$ cat src/rtl/dice_race_pkg.sv
// Shared types and widths for the dice race game.
// Contents:
//   color_t      - filtered colour code from the detector (NONE/RED/GREEN/BLUE)
//   turn_state_t - turn sequencer FSM states, encodings visible on turn_state
//   PLAYER_W     - width of a player ID
//   POS_W        - width of one board position
package dice_race_pkg;

    localparam int PLAYER_W = 2;
    localparam int POS_W    = 5;

    typedef enum logic [1:0] {
        NONE  = 2'd0,
        RED   = 2'd1,
        GREEN = 2'd2,
        BLUE  = 2'd3
    } color_t;

    typedef enum logic [2:0] {
        WAIT_ROLL = 3'd0,
        DETECT    = 3'd1,
        MOVE      = 3'd2,
        CHECK     = 3'd3,
        NEXT      = 3'd4,
        GAME_OVER = 3'd5
    } turn_state_t;

endpackage

$ cat src/rtl/dice_confirm_counter.sv
// Roll confirmation counters: tracks the candidate step value, how many
// consecutive frames agreed on it, and how many frames have been seen.
// Ports:
//   clk, reset_n       - clock, asynchronous active-low reset
//   clear              - synchronous clear of all counters (dominates)
//   result_ready       - one pulse per detector frame
//   steps              - steps reported for this frame (0 = nothing seen)
//   confirmed          - this frame completes CONFIRM_COUNT matching results
//   confirmed_steps    - the step value being confirmed
//   timed_out          - this frame exhausts TIMEOUT_FRAMES without a confirm
module dice_confirm_counter
    import dice_race_pkg::*;
#(
    parameter int CONFIRM_COUNT  = 3,
    parameter int TIMEOUT_FRAMES = 90
) (
    input  logic       clk,
    input  logic       reset_n,
    input  logic       clear,
    input  logic       result_ready,
    input  logic [1:0] steps,
    output logic       confirmed,
    output logic [1:0] confirmed_steps,
    output logic       timed_out
);

    logic [1:0] cand_q, cand_d;
    logic [2:0] match_q, match_d;
    logic [7:0] frame_q, frame_d;

    // Next counter values for the current frame. The verdicts are taken from
    // the updated counts so the FSM can react on the same result_ready edge.
    // A confirm on the last allowed frame wins over the timeout.
    always_comb begin
        cand_d  = cand_q;
        match_d = match_q;
        frame_d = frame_q;
        if (result_ready) begin
            frame_d = frame_q + 8'd1;
            if (steps == 2'd0) begin
                match_d = 3'd0;
            end else if (steps == cand_q && match_q != 3'd0) begin
                match_d = match_q + 3'd1;
            end else begin
                cand_d  = steps;
                match_d = 3'd1;
            end
        end
        confirmed       = result_ready && (match_d == 3'(CONFIRM_COUNT));
        timed_out       = result_ready && !confirmed && (frame_d == 8'(TIMEOUT_FRAMES));
        confirmed_steps = cand_d;
    end

    // Counter registers. The owner holds clear high outside the detection
    // window, so every detection attempt starts from zero.
    always_ff @(posedge clk or negedge reset_n) begin
        if (!reset_n) begin
            cand_q  <= 2'd0;
            match_q <= 3'd0;
            frame_q <= 8'd0;
        end else if (clear) begin
            cand_q  <= 2'd0;
            match_q <= 3'd0;
            frame_q <= 8'd0;
        end else begin
            cand_q  <= cand_d;
            match_q <= match_d;
            frame_q <= frame_d;
        end
    end

endmodule

$ cat src/rtl/dice_turn_controller.sv
// Turn sequencer for the dice race game: arms detection on roll, confirms a
// dice result, hands the move to the board FSM via valid/ready, tracks
// positions, declares the winner and rotates turns.
// Ports:
//   clk, reset_n                  - clock, asynchronous active-low reset
//   new_game                      - synchronous clear of the whole game
//   roll_btn                      - single-cycle roll request
//   result_ready/stable_color/
//   movement_steps                - filtered detector result, one per frame
//   detect_enable                 - high while detecting
//   move_valid/move_player/
//   move_steps/move_ready         - move handshake to the board FSM
//   current_player                - whose turn it is
//   position                      - packed positions, player 0 in the LSBs
//   timeout_pulse                 - one-cycle pulse when a roll is abandoned
//   winner_valid/winner_id        - game result, held until new_game
//   turn_state                    - debug view of the FSM state
module dice_turn_controller
    import dice_race_pkg::*;
#(
    parameter int NUM_PLAYERS    = 2,
    parameter int CONFIRM_COUNT  = 3,
    parameter int TIMEOUT_FRAMES = 90,
    parameter int BOARD_LEN      = 20
) (
    input  logic                         clk,
    input  logic                         reset_n,
    input  logic                         new_game,
    input  logic                         roll_btn,
    input  logic                         result_ready,
    input  logic [1:0]                   stable_color,
    input  logic [1:0]                   movement_steps,
    output logic                         detect_enable,
    output logic                         move_valid,
    output logic [PLAYER_W-1:0]          move_player,
    output logic [1:0]                   move_steps,
    input  logic                         move_ready,
    output logic [PLAYER_W-1:0]          current_player,
    output logic [POS_W*NUM_PLAYERS-1:0] position,
    output logic                         timeout_pulse,
    output logic                         winner_valid,
    output logic [PLAYER_W-1:0]          winner_id,
    output logic [2:0]                   turn_state
);

    turn_state_t       state_q;
    logic [POS_W-1:0]  pos_q [NUM_PLAYERS];

    logic              cnt_clear;
    logic [1:0]        steps_eff;
    logic              confirmed;
    logic [1:0]        confirmed_steps;
    logic              timed_out;

    logic [POS_W-1:0]  sel_pos;
    logic [POS_W:0]    pos_sum;
    logic [POS_W-1:0]  sat_pos;
    logic [PLAYER_W-1:0] next_player;

    // Counters only run while detecting; clearing them at all other times
    // also guarantees a fresh start on every entry to DETECT, and a frame
    // arriving on the roll edge itself is dropped.
    assign cnt_clear = new_game || (state_q != DETECT);

    // A NONE colour never counts as a move even if the step mapping glitches.
    assign steps_eff = (color_t'(stable_color) == NONE) ? 2'd0 : movement_steps;

    dice_confirm_counter #(
        .CONFIRM_COUNT  (CONFIRM_COUNT),
        .TIMEOUT_FRAMES (TIMEOUT_FRAMES)
    ) u_confirm (
        .clk             (clk),
        .reset_n         (reset_n),
        .clear           (cnt_clear),
        .result_ready    (result_ready),
        .steps           (steps_eff),
        .confirmed       (confirmed),
        .confirmed_steps (confirmed_steps),
        .timed_out       (timed_out)
    );

    // Position of the moving player, its saturated new value, and the next
    // player in rotation. The sum uses one extra bit so it cannot wrap before
    // saturation.
    always_comb begin
        sel_pos = '0;
        for (int i = 0; i < NUM_PLAYERS; i++) begin
            if (PLAYER_W'(i) == move_player) begin
                sel_pos = pos_q[i];
            end
        end
        pos_sum     = {1'b0, sel_pos} + {{(POS_W-1){1'b0}}, move_steps};
        sat_pos     = (pos_sum > (POS_W+1)'(BOARD_LEN)) ? POS_W'(BOARD_LEN) : pos_sum[POS_W-1:0];
        next_player = (current_player == PLAYER_W'(NUM_PLAYERS-1)) ? '0 : current_player + 1'b1;
    end

    // Turn FSM with registered outputs. new_game dominates every state and
    // also drops a pending move offer.
    always_ff @(posedge clk or negedge reset_n) begin
        if (!reset_n) begin
            state_q        <= WAIT_ROLL;
            detect_enable  <= 1'b0;
            move_valid     <= 1'b0;
            move_player    <= '0;
            move_steps     <= 2'd0;
            current_player <= '0;
            timeout_pulse  <= 1'b0;
            winner_valid   <= 1'b0;
            winner_id      <= '0;
            for (int i = 0; i < NUM_PLAYERS; i++) pos_q[i] <= '0;
        end else if (new_game) begin
            state_q        <= WAIT_ROLL;
            detect_enable  <= 1'b0;
            move_valid     <= 1'b0;
            move_player    <= '0;
            move_steps     <= 2'd0;
            current_player <= '0;
            timeout_pulse  <= 1'b0;
            winner_valid   <= 1'b0;
            winner_id      <= '0;
            for (int i = 0; i < NUM_PLAYERS; i++) pos_q[i] <= '0;
        end else begin
            timeout_pulse <= 1'b0;
            case (state_q)
                WAIT_ROLL: begin
                    if (roll_btn) begin
                        state_q       <= DETECT;
                        detect_enable <= 1'b1;
                    end
                end
                DETECT: begin
                    if (confirmed) begin
                        state_q       <= MOVE;
                        detect_enable <= 1'b0;
                        move_valid    <= 1'b1;
                        move_steps    <= confirmed_steps;
                        move_player   <= current_player;
                    end else if (timed_out) begin
                        state_q       <= WAIT_ROLL;
                        detect_enable <= 1'b0;
                        timeout_pulse <= 1'b1;
                    end
                end
                MOVE: begin
                    if (move_ready) begin
                        for (int i = 0; i < NUM_PLAYERS; i++) begin
                            if (PLAYER_W'(i) == move_player) pos_q[i] <= sat_pos;
                        end
                        move_valid <= 1'b0;
                        state_q    <= CHECK;
                    end
                end
                CHECK: begin
                    if (sel_pos == POS_W'(BOARD_LEN)) begin
                        state_q      <= GAME_OVER;
                        winner_valid <= 1'b1;
                        winner_id    <= move_player;
                    end else begin
                        state_q <= NEXT;
                    end
                end
                NEXT: begin
                    current_player <= next_player;
                    state_q        <= WAIT_ROLL;
                end
                GAME_OVER: begin
                    state_q <= GAME_OVER;
                end
                default: begin
                    state_q <= WAIT_ROLL;
                end
            endcase
        end
    end

    assign turn_state = state_q;

    for (genvar g = 0; g < NUM_PLAYERS; g++) begin : g_pos
        assign position[g*POS_W +: POS_W] = pos_q[g];
    end

endmodule

$ cat config.mk
export PLATFORM = asap7
export DESIGN_NAME = dice_turn_controller
export DESIGN_NICKNAME = d
export VERILOG_FILES = /design/src/rtl/dice_race_pkg.sv /design/src/rtl/dice_confirm_counter.sv /design/src/rtl/dice_turn_controller.sv
export SDC_FILE = /design/constraint.sdc
export NUM_CORES = 1
export LEC_CHECK = 0
export BUFFER_PORTS_ARGS = -buffer_cell BUFx2_ASAP7_75t_R
export CORE_MARGIN = 2
export CORE_UTILIZATION = 45
export CORNER = BC
export CTS_CLUSTER_DIAMETER = 50
export DETAILED_ROUTE_END_ITERATION = 6
export PLACE_DENSITY = 0.65
export SYNTH_ARGS = -nofsm -noshare
export SYNTH_HDL_FRONTEND = slang
export SYNTH_SLANG_ARGS = --single-unit
$ cat constraint.sdc
# times in ps, capacitances in fF
create_clock -name clk -period 300 [get_ports clk]
set_clock_uncertainty 5 [all_clocks]
set_input_delay 60 -clock clk [delete_from_list [all_inputs] [get_ports clk]]
set_output_delay 60 -clock clk [all_outputs]
set_load 1 [all_outputs]
* Word level (Yosys, flattened, before mapping)
Index checks and enable logic that the tools add are counted.
Cells by class: $add $sub $neg 4, multipliers 0, div/mod/pow operators 0, order comparisons 1, eq/ne operators 16, shift-type cells 0, muxes and demuxes 54, bitwise gates (word level) 0, reductions and logical operators 29
Operator list (count):
- $mux 2 | 17
- $mux 10 | 3
- $mux 3 | 9
- $mux 5 | 5
- $reduce_bool 2->1 | 9
- $mux 8 | 2
- $mux 1 | 15
- $pmux 3 s5 | 1
- $reduce_and 3->1 | 5
- $eq 3x2->1 const B | 3
- $ne 3x3->1 const B | 3
- $reduce_bool 3->1 | 3
- $add 8x1->8 const B | 1
- $eq 8x7->1 const B | 1
- $add 5x2->6 | 1
- $eq 3x3->1 const B | 2
- $gt 6x5->1 const B | 1
- $logic_not 2->1 | 3
- $eq 5x5->1 const B | 1
- $logic_and 1x1->1 | 4
- $ne 4x4->1 const B | 1
- $pmux 1 s2 | 2
- $reduce_and 2->1 | 2
- $add 3x1->3 const B | 1
- 9 further kinds | 9
Storage, ports and cells: flip-flop bits (word level) 38, latch bits 0, memory bits (writable) 0, ROM bits 0, input bits 10, output and inout port bits 25, logic and storage cells 118, memories kept 0

* Logic depth before layout (Yosys ltp)
Gate-level depths: netlist (run 1).
depth after elaboration 16, depth in mapped cells 9, gate-level depth less buffers 8

* By module
Synthesis (run 1) repeated with hierarchy kept, for this count alone.
Unflattened totals: cells, all modules 238, area, all modules 33.067 um^2
Modules (own cells, without submodules):
- dice_turn_controller | instances 1, cells each 160, area an instance 21.928 um^2, seq. area each 9.477 um^2
- dice_confirm_counter | instances 1, cells each 78, area an instance 11.139 um^2, seq. area each 4.928 um^2

* Least setup slack after synthesis (run 1)
OpenSTA, ideal clock, no wires.
kind register to register, start point reg move_player[0], end point reg pos_q (netlist bit position[3]), setup time 15.4 ps, arrival time 224.3 ps, data required time 279.6 ps, setup slack 55.3 ps, cell stages (with the launch flop) 10, buffers on the path 1, clock period less this slack 244.7 ps, path through DFFASRHQNx1 > BUFx12f > NAND2x1 > OA211x2 > NAND2x1 > FAx1 > AND2x2 > XNOR2x2 > OR3x1 > OAI21x1
Between the ends: cells in the longest elaborated chain, start to end 10, elaborated cells on any way between the ends 13, those cells by class add/sub (1); order compare (1); eq/ne (1); mux (7); reduce/logical (3)
RTL lines:
- start: declaration | line dice_turn_controller.sv:35 | output logic [PLAYER_W-1:0] move_player,
- start signal: assignment | line dice_turn_controller.sv:137 | move_player <= current_player;
- $logic_not 2->1 | line dice_turn_controller.sv:88, dice_turn_controller.sv:147
- $mux 5 (2 in a row) | line dice_turn_controller.sv:88 | if (PLAYER_W'(i) == move_player) begin
- $add 5x2->6 | line dice_turn_controller.sv:92 | pos_sum = {1'b0, sel_pos} + {{(POS_W-1){1'b0}}, move_steps};
- $gt 6x5->1 | line dice_turn_controller.sv:93 | sat_pos = (pos_sum > (POS_W+1)'(BOARD_LEN)) ? POS_W'(BOARD_LEN) : pos_sum[POS_W-1:0];
- $mux 5 | line dice_turn_controller.sv:93
- $mux 5 | line dice_turn_controller.sv:147 | if (PLAYER_W'(i) == move_player) pos_q[i] <= sat_pos;
- $mux 10 | line dice_turn_controller.sv:145 | if (move_ready) begin
- $mux 10 | line dice_turn_controller.sv:124 | case (state_q)
- $mux 10 | line dice_turn_controller.sv:111 | end else if (new_game) begin
- end signal: indexed assignment | line dice_turn_controller.sv:147
- end: declaration | line dice_turn_controller.sv:47 | logic [POS_W-1:0] pos_q [NUM_PLAYERS];
Several ways; a longest one is shown, not always the timed one. The select of a mux whose other input is x is not followed. A chain may end at the register's enable or synchronous reset.

* Worst setup path after layout (run 1)
Same ends and word-level chain as after synthesis.

==> run_results.csv, run 1 <==
group,metric,value,unit
routing,dr_wl_m4,50,µm
clocking,cts.reportedPaths.clkPinSlew,25,ps
pwr,peakVddDrop,0.00176,V
synth,yosys_warnings,1,
critical_path,r2r_start,"move_player[0]",
cells_and_area,area_growth,18.3,%
clocking,postCtsResizedCells,0,
clocking,htreeDepth,2,
placed_design,portBuffers,34,
hold_path,min_path_type,"in2reg",
synth,netlist_instances,231,
cells_and_area,seqCellArea,14.4,µm²
synth,synth_comb_area_leader,"simple AND/OR/NAND/NOR gates",
cells_and_area,nFillCells,394,
critical_path,cp.arrival,266,ps
cells_and_area,n_antenna_cell,0,
synth,synthSimpleGateAreaFrac,23.7,%
placed_design,post_dp_cell_area,37.3,µm²
clocking,cts_setup_buffers,0,
pwr,comb_power_share,19.0,%
sta,fmax,4060,MHz
critical_path,path_class,"reg2reg",
sta,fin_tns_setup,0,ps
pwr,power_density,6950,nW/µm²
sta,fin_crit_sh,82.1,%
clocking,cts_hold_buf,0,
synth,ys_seq_elements,38,
cells_and_area,postLayoutCellArea,37.8,µm²
grt,grt_overflow_total,0,
sta,slew_violations,0,
die,core_area,67.8,µm²
grt,grt_max_degree,39,
sta,tightestPinTransition,128,ps
critical_path,r2r_end,"position[3]",
cells_and_area,multi_input_area,15.0,µm²
sta,hold_violations,0,
sta,setup_viol,0,
routing,wl_m3,300,µm
critical_path,reg2reg_slack,54,ps
die,die_w,12.4,µm
clocking,clockBufferDepth,2,
sta,rsz0062_at_grt,"no",
critical_path,cp_data_required_time,320,ps
routing,drt-m2-wl,249,µm
routing,drt_iter0_drc,79,
routing,drt-total-wl,619,µm
pwr,clockPowerShare,37.0,%
run_status,status,"completed",
synth,avgSynthCellArea,0.138,µm²
synth,syn_area,32.0,µm²
run,drv_cap,0,
synth,synth_compound_gate_area_share,18.6,%
critical_path,critPathLaunchType,"flip-flop",
cells_and_area,drive_gt1_share,31.0,%
clocking,cts_root_buffer,"BUFx2",
pwr,p_switching,0.0000966,W
clocking,clk_latency,38,ps
clocking,clkSinkCount,38,
critical_path,crit_end,"position[3]",
grt,grt_first_pass_wirelength,1020,µm
routing,drcViolationCount,0,
pwr,p_int,0.000166,W
routing,viasPerCell,6.26,
placed_design,place_congestion,0.553,
pwr,switching_share,36.8,%
synth,synth_cell_types,34,
routing,wire_per_inst,1.71,µm
synth,synthXorXnorAreaFrac,4.06,%
routing,antenna_left,0,
die,row_count,30,
sta,period_minus_slack,246,ps
synth,synth-adder-area-share,0.638,%
routing,drtPass1Iterations,4,
grt,globalRouteTotalUtil,5.09,%
critical_path,critPathLaunch,"move_player[0]",
critical_path,reg2reg_depth,8,
synth,yosysSeqAreaShare,45.1,%
cells_and_area,final_common_cell,"BUFx2",
pwr,power_leakage,18.8,nW
critical_path,crit_fanout,6,
clocking,numCtsBuffers,5,
die,die_h,12.4,µm
sta,slew_headroom,60.2,%
pwr,pwr-share-seq,43.9,%
die,die-area,154,µm²
die,io_pins,35,
routing,num_vias,2271,
cells_and_area,final_cell_mix,"BUFx2 (39), INVx1 (38), DFFASRHQNx1 (38), TIEHIx1 (38), NAND2x1 (18)",
critical_path,end_kind,"flip-flop",
cells_and_area,fin_nets,315,
placed_design,dp_hpwl,469,µm
grt,grt_pass1_vias,2104,
die,start_util,47.2,%
clocking,cts_tree,"done",
hold_path,worstHoldPathCells,3,
==> routing by layer <==
metal	global-route usage [%]	vias up	part of all wire, %
M1	-	866	-
M2	11.4	1260	40
M5	1.37	0	2.9
M3	10.1	115	48
M6	0	0	0
M4	1.96	30	8.1
M7	0	-	0
==> worst min-delay path by stage <==
stage,from,to,slack (ps)
2_1_floorplan,detect_enable,detect_enable,32
6_report,roll_btn,detect_enable,30
3_3_place_gp,detect_enable,detect_enable,33
4_1_cts,roll_btn,detect_enable,29
5_1_grt,roll_btn,detect_enable,28
3_5_place_dp,detect_enable,detect_enable,34
==> worst max-delay path, stage by stage, from the launching register on <==
cell and delay (ps):
DFFASRHQNx1 61, NAND2x1 16, OA211x2 25, NAND2x1 11, FAx1 35, AND2x2 21, XNOR2x2 24, OR3x1 25
OAI21x1 10
==> synthesized netlist by cell type <==
master / count / area [µm²]
OR5x2: 1 / 0.131
AND5x1: 1 / 0.117
AND2x2: 14 / 1.22
AOI211x1: 1 / 0.175
FAx1: 1 / 0.204
OA211x2: 11 / 1.28
DFFASRHQNx1: 38 / 14.4
AND2x4: 1 / 0.146
XOR2x2: 2 / 0.321
OAI21x1: 5 / 0.583
NOR2x1: 10 / 0.875
TIEHIx1: 1 / 0.0437
BUFx3: 1 / 0.0875
NAND2x1: 18 / 1.57
AND3x1: 16 / 1.40
AND4x1: 1 / 0.102
AO21x1: 16 / 1.40
AO221x1: 2 / 0.292
XNOR2x1: 1 / 0.175
AOI21x1: 8 / 0.933
OR2x2: 4 / 0.350
AND5x2: 1 / 0.292
AO32x1: 1 / 0.117
AOI22x1: 1 / 0.146
INVx1: 38 / 1.66
INVx2: 1 / 0.0583
INVx3: 1 / 0.0729
OR4x1: 5 / 0.510
BUFx2: 5 / 0.365
BUFx12f: 1 / 0.262
NAND2x2: 1 / 0.146
OA21x2: 10 / 1.02
XNOR2x2: 5 / 0.802
OR3x1: 8 / 0.700
==> cells by family after synthesis <==
group           after synthesis
compound gates               55
xor+xnor                      8
fa+ha+maj                     1
buf+inv                      47
flops                        38
other cells                   1
simple gates                 81
==> power groups by stage <==
stage,sequential (W),combinational [W],clock [W]
3_3_place_gp,0.000119,0.0000500,0
4_1_cts,0.000115,0.0000502,0.0000993
2_1_floorplan,0.000118,0.0000379,0
5_1_grt,0.000116,0.0000531,0.000104
3_5_place_dp,0.000119,0.0000501,0
6_report,0.000115,0.0000500,0.0000973
==> registers in the layout, indices dropped and copies added, names as in the netlist <==
register	flops
detect_enable	1
timeout_pulse	1
move_player	2
turn_state	3
current_player	2
u_confirm.frame_q	8
move_steps	2
winner_valid	1
move_valid	1
u_confirm.match_q	3
position	10
u_confirm.cand_q	2
winner_id	2
==> metrics by stage <==
step | total power, W | hold WS [ps] | instances | utilization, % | setup slack [ps]
floorplan | 0.000156 | 32.0 | 268 | - | 55.3
global placement | 0.000169 | 33.4 | 357 | 55.0 | 54.9
detailed placement | 0.000169 | 33.5 | 357 | 55.0 | 52.4
CTS | 0.000265 | 29.0 | 363 | 55.8 | 54.2
global route | 0.000273 | 27.9 | 363 | 55.8 | 43.8
finish | 0.000263 | 29.6 | 363 | 55.8 | 53.8
==> cell type report <==
| class | count | area share [%] |
|---|---|---|
| Multi-Input combinational cell | 145 | 39.7 |
| Sequential cell | 38 | 38.1 |
| Timing Repair Buffer | 36 | 7.02 |
| Inverter | 40 | 4.74 |
| Tap cell | 60 | 4.63 |
| Tie cell | 38 | 4.39 |
| Clock buffer | 6 | 1.43 |
(Power assumes the default switching activity.)
==> run 2, diff against run 1 <==
- clock period: 300 -> 240 ps (I/O delays scaled with it)
==> run 2 against run 1 <==
  * Combinational power increased by 38%
  * Die area unchanged
  * Non-clock buffer count increased by 10
  * Maximum frequency increased by 4.8%
==> run_results.csv, run 2 (synthesis results as in run 1) <==
group,metric,value,unit
die,start_util,47.2,%
routing,drcViolationCount,0,
hold_path,worstHoldPathCells,3,
die,io_pins,35,
sta,fmax,4260,MHz
pwr,p_int,0.000242,W
clocking,cts_root_buffer,"BUFx2",
cells_and_area,final_core_util,57.6,%
routing,viasPerCell,6.07,
routing,drt-total-wl,616,µm
critical_path,slowest_stage,"DFFASRHQNx1",
clocking,numCtsBuffers,5,
grt,grt_max_degree,39,
sta,setup_viol,0,
critical_path,reg2reg_depth,7,
routing,antenna_left,0,
cells_and_area,n_antenna_cell,0,
cells_and_area,fin_nets,325,
cells_and_area,drive_gt1_share,34.0,%
pwr,comb_power_share,18.5,%
placed_design,post_dp_cell_area,38.1,µm²
critical_path,path_class,"reg2reg",
run,drv_cap,0,
die,die_w,12.4,µm
cells_and_area,final_common_cell,"BUFx2",
hold_path,holdPathEnd,"detect_enable",
routing,wl_m3,298,µm
die,core_area,67.8,µm²
critical_path,critPathMostFrequentCell,"NAND2x1",
routing,dr_wl_m4,68,µm
pwr,power_density,9550,nW/µm²
clocking,clk_latency,40,ps
critical_path,r2r_start,"move_player[0]",
hold_path,min_path_type,"in2reg",
pwr,peakVddDrop,0.00275,V
pwr,pwr-share-seq,38.1,%
cells_and_area,final_cell_mix,"BUFx2 (39), INVx1 (38), DFFASRHQNx1 (38), TIEHIx1 (38), NAND2x1 (17)",
cells_and_area,largest_register_ffs,10,
critical_path,crit_fanout,7,
critical_path,cp_slowest_stage_delay,58,ps
critical_path,reg2reg_slack,5,ps
grt,grt_pass1_vias,2054,
die,die-area,154,µm²
routing,wire_per_inst,1.64,µm
sta,slew_headroom,60.6,%
critical_path,critPathLaunchType,"flip-flop",
pwr,power_leakage,20.4,nW
critical_path,cp_data_required_time,262,ps
clocking,htreeDepth,2,
sta,tightestPinTransition,126,ps
sta,fin_tns_setup,0,ps
critical_path,path_cells,"BUFx3 -> NAND2x1 -> OA211x2 -> OR3x1 -> OR5x2 -> AO221x1 -> NAND2x1",
run_status,status,"completed",
placed_design,dp.cells,366,
hold_path,min-delay-start,"roll_btn",
grt,globalRouteTotalUtil,4.96,%
critical_path,cp.arrival,257,ps
cells_and_area,fin_cells,375,
pwr,clockPowerShare,43.4,%
clocking,clockBufferDepth,2,
routing,drt-m2-wl,233,µm
grt,grt_first_pass_wirelength,983,µm
clocking,clkSinkCount,38,
die,row_count,30,
sta,period_minus_slack,235,ps
routing,drtPass1Iterations,3,
routing,num_vias,2276,
placed_design,portBuffers,34,
placed_design,dp_hpwl,477,µm
placed_design,place_congestion,0.602,
critical_path,r2r_end,"turn_state[0]",
pwr,p_switching,0.000131,W
sta,fin_crit_sh,97.9,%
die,die_h,12.4,µm
clocking,cts.reportedPaths.clkPinSlew,28,ps
clocking,cts_tree,"done",
critical_path,end_kind,"flip-flop",
sta,rsz0062_at_grt,"yes",
sta,hold_violations,0,
cells_and_area,postLayoutCellArea,39.1,µm²
sta,slew_violations,0,
cells_and_area,area_growth,22.2,%
routing,drt_iter0_drc,60,
pwr,switching_share,35.1,%
grt,grt_overflow_total,0,
-- run 2: cell type report --
class                           instances  area, µm²
Timing Repair Buffer                   46       3.53
Inverter                               40       1.79
Fill cell                             386       28.7
Clock buffer                            7      0.773
Clock inverter                          1     0.0875
Tap cell                               60       1.75
Multi-Input combinational cell        145       15.1
Tie cell                               38       1.66
Sequential cell                        38       14.4
-- run 2: critical path, delay by kind of cell, from the launching register on --
family	cells	cell delay, ps
flip-flops	1	58
AO/OA/AOI/OAI	2	53
buffers and inverters	1	26
AND/OR/NAND/NOR	4	81
-- run 2: how the worst max path moves through the flow --
stage | from | endpoint | slack [ps] | cells past startpoint
detailed placement | move_player[0] | position[3] | 6 | 8
floorplan | move_player[0] | position[3] | -5 | 9
global route | move_player[0] | position[7] | -2 | 9
finish | move_player[0] | turn_state[0] | 5 | 7
CTS | move_player[0] | position[3] | 2 | 8
global placement | move_player[0] | turn_state[0] | 8 | 7
-- run 2: stage by stage --
stage | setup slack, ps | total power (W) | hold WS [ps]
2_1_floorplan | -4.73 | 0.000195 | 26.1
3_3_place_gp | 7.97 | 0.000216 | 34.1
3_5_place_dp | 5.52 | 0.000216 | 34.1
4_1_cts | 2.40 | 0.000375 | 14.7
5_1_grt | -2.04 | 0.000388 | 13.0
6_report | 5.02 | 0.000373 | 15.9
-- run 2: per-layer routing --
layer	global-route usage, %	share of wire [%]	vias up
M1	-	-	888
M2	11.1	38	1249
M3	9.78	48	117
M4	1.99	11	22
M5	1.31	2.4	0
M6	0	0	0
M7	0	0	-
-- run 2: power groups by stage --
stage | sequential, W | combinational [W] | clock, W
after floorplan | 0.000148 | 0.0000473 | 0
after global placement | 0.000147 | 0.0000692 | 0
after detailed placement | 0.000147 | 0.0000691 | 0
after CTS | 0.000142 | 0.0000693 | 0.000164
after global routing | 0.000143 | 0.0000729 | 0.000172
final | 0.000142 | 0.0000690 | 0.000162
-- run 2: repair_timing --
action                                  4_1_cts  5_1_grt
hold buffers                                  0        0
endpoints found under the setup margin        0        6
gates resized for setup                       0        1
setup buffers                                 0        1
==> run 3, diff against run 2 <==
- clock period: 240 -> 250 ps (I/O delays scaled with it)
==> run 3 against run 2 <==
  * Via count grew 0.48%
  * Flip-flop and latch count unchanged
  * Register-to-register slack better by 7 ps
  * Clock-buffer cell count grew 1
  * Design area decreased by 0.86%
  * Sequential power shrank 4%
  * Combinational power shrank 5.4%
  * Non-clock buffer count fell by 3
  * Core utilization is 0.49 points lower
  * First-iteration DRC count is 82% higher
  * Critical endpoint unchanged
  * Largest cell class unchanged
  * Largest power group unchanged
==> run_results.csv, run 3 (synthesis results as in run 1) <==
group,metric,value,unit
run_status,status,"completed",
sta,fin_tns_setup,0,ps
critical_path,slowest_stage,"DFFASRHQNx1",
critical_path,cp_data_required_time,271,ps
die,start_util,47.2,%
routing,num_vias,2287,
placed_design,dp_hpwl,493,µm
critical_path,critPathLaunchType,"flip-flop",
sta,slew_headroom,57.3,%
sta,rsz0062_at_grt,"no",
die,die-area,154,µm²
sta,hold_violations,0,
sta,period_minus_slack,238,ps
cells_and_area,n_antenna_cell,0,
routing,drt_iter0_drc,109,
sta,fin_crit_sh,95.3,%
cells_and_area,postLayoutCellArea,38.7,µm²
clocking,postCtsResizedCells,0,
grt,grt_overflow_total,0,
clocking,numCtsBuffers,5,
hold_path,min_path_type,"in2async",
cells_and_area,fin_nets,322,
grt,grt_first_pass_wirelength,1020,µm
clocking,htreeDepth,2,
sta,slew_violations,0,
grt,grt_pass1_vias,2042,
routing,wire_per_inst,1.68,µm
sta,fmax,4200,MHz
routing,dr_wl_m4,57,µm
clocking,cts_tree,"done",
clocking,cts.reportedPaths.clkPinSlew,26,ps
critical_path,end_kind,"flip-flop",
cells_and_area,largest_register_ffs,10,
cells_and_area,area_growth,21.2,%
pwr,peakVddDrop,0.00327,V
sta,tightestPinTransition,137,ps
routing,wl_m3,307,µm
die,die_h,12.4,µm
clocking,clockBufferDepth,2,
sta,setup_viol,0,
pwr,power_leakage,19.9,nW
clocking,cts_root_buffer,"BUFx2",
routing,drcViolationCount,0,
critical_path,critPathMostFrequentCell,"NAND2x1",
routing,antenna_left,0,
cells_and_area,final_common_cell,"BUFx2",
pwr,power_density,9140,nW/µm²
cells_and_area,final_cell_mix,"BUFx2 (40), INVx1 (38), DFFASRHQNx1 (38), TIEHIx1 (38), NAND2x1 (18)",
routing,viasPerCell,6.15,
critical_path,crit_fanout,7,
cells_and_area,drive_gt1_share,33.0,%
critical_path,reg2reg_slack,12,ps
clocking,clkSinkCount,38,
run,drv_cap,0,
clocking,cts_hold_buf,0,
die,core_area,67.8,µm²
critical_path,path_class,"reg2reg",
die,die_w,12.4,µm
clocking,cts_setup_buffers,0,
critical_path,path_cells,"BUFx3 -> NAND2x1 -> OA211x2 -> OR3x1 -> OR5x2 -> AO221x1 -> NAND2x1",
grt,grt_max_degree,39,
grt,globalRouteTotalUtil,5.10,%
critical_path,critPathTopFamily,"simple AND/OR/NAND/NOR gates",
routing,drt-total-wl,626,µm
placed_design,place_congestion,0.581,
placed_design,portBuffers,34,
routing,drtPass1Iterations,3,
critical_path,cp.arrival,259,ps
critical_path,cp_slowest_stage_delay,60,ps
die,io_pins,35,
die,row_count,30,
clocking,clk_latency,39,ps
critical_path,path_buf_inv,1,
placed_design,post_dp_cell_area,37.9,µm²
routing,drt-m2-wl,241,µm
run 3: cell count changes in the layout (fill, tap and decap cells not counted):
cell,previous run,this run
BUFx2,39,40
INVx4,1,0
NAND2x1,17,18
BUFx3,12,9
NAND2x2,2,1
run 3: layout make-up:
type	instances	area, µm²
clock buffers	8	0.846
fillers	410	29.1
inverters	40	1.79
multi-input cells	145	15.0
flip-flops and latches	38	14.4
well taps	60	1.75
tie cells	38	1.66
repair buffers	43	3.27
run 3: final timing paths:
check | from | end | depth (start not counted)
worst max-delay path | move_player[0] | turn_state[0] | 7
max in group asynchronous | reset_n | u_confirm.frame_q[6] | 1
worst min-delay path | reset_n | winner_valid | 1
worst max register to register | move_player[0] | turn_state[0] | 7
worst min register to register | detect_enable | detect_enable | 1
min in group clk | roll_btn | detect_enable | 3
run 3: power breakdown:
group / leakage (nW) / internal, W / switching, W / total [W]
Combinational: 15.4 / 0.0000242 / 0.0000411 / 0.0000653
Sequential: 3.81 / 0.000133 / 0.00000388 / 0.000137
Clock: 0.641 / 0.0000770 / 0.0000754 / 0.000152
Total: 19.9 / 0.000234 / 0.000120 / 0.000354
run 3: per-layer routing:
| metal | share of wire [%] | up-vias | GRT usage, % |
|---|---|---|---|
| M1 | - | 882 | - |
| M2 | 38 | 1288 | 11.4 |
| M3 | 49 | 98 | 10.0 |
| M4 | 9.1 | 19 | 1.96 |
| M5 | 3.2 | 0 | 1.47 |
| M6 | 0 | 0 | 0 |
| M7 | 0 | - | 0 |
run 3: worst register-to-register path, delay by kind of cell, from the launching register on:
family,cells,stage delay (ps)
compound gates,2,53
buf+inv,1,26
flops,1,60
simple gates,4,82
run 3: stage by stage:
stage | total power, W | std cells | setup slack [ps] | utilization (%) | hold slack (ps)
3_5_place_dp | 0.000206 | 364 | 16.6 | 55.9 | 34.3
5_1_grt | 0.000369 | 372 | 3.62 | 57.1 | 17.2
4_1_cts | 0.000357 | 372 | 13.1 | 57.1 | 18.5
2_1_floorplan | 0.000188 | 268 | 5.27 | - | 28.1
3_3_place_gp | 0.000206 | 364 | 18.4 | 55.9 | 33.8
6_report | 0.000354 | 372 | 11.8 | 57.1 | 17.9
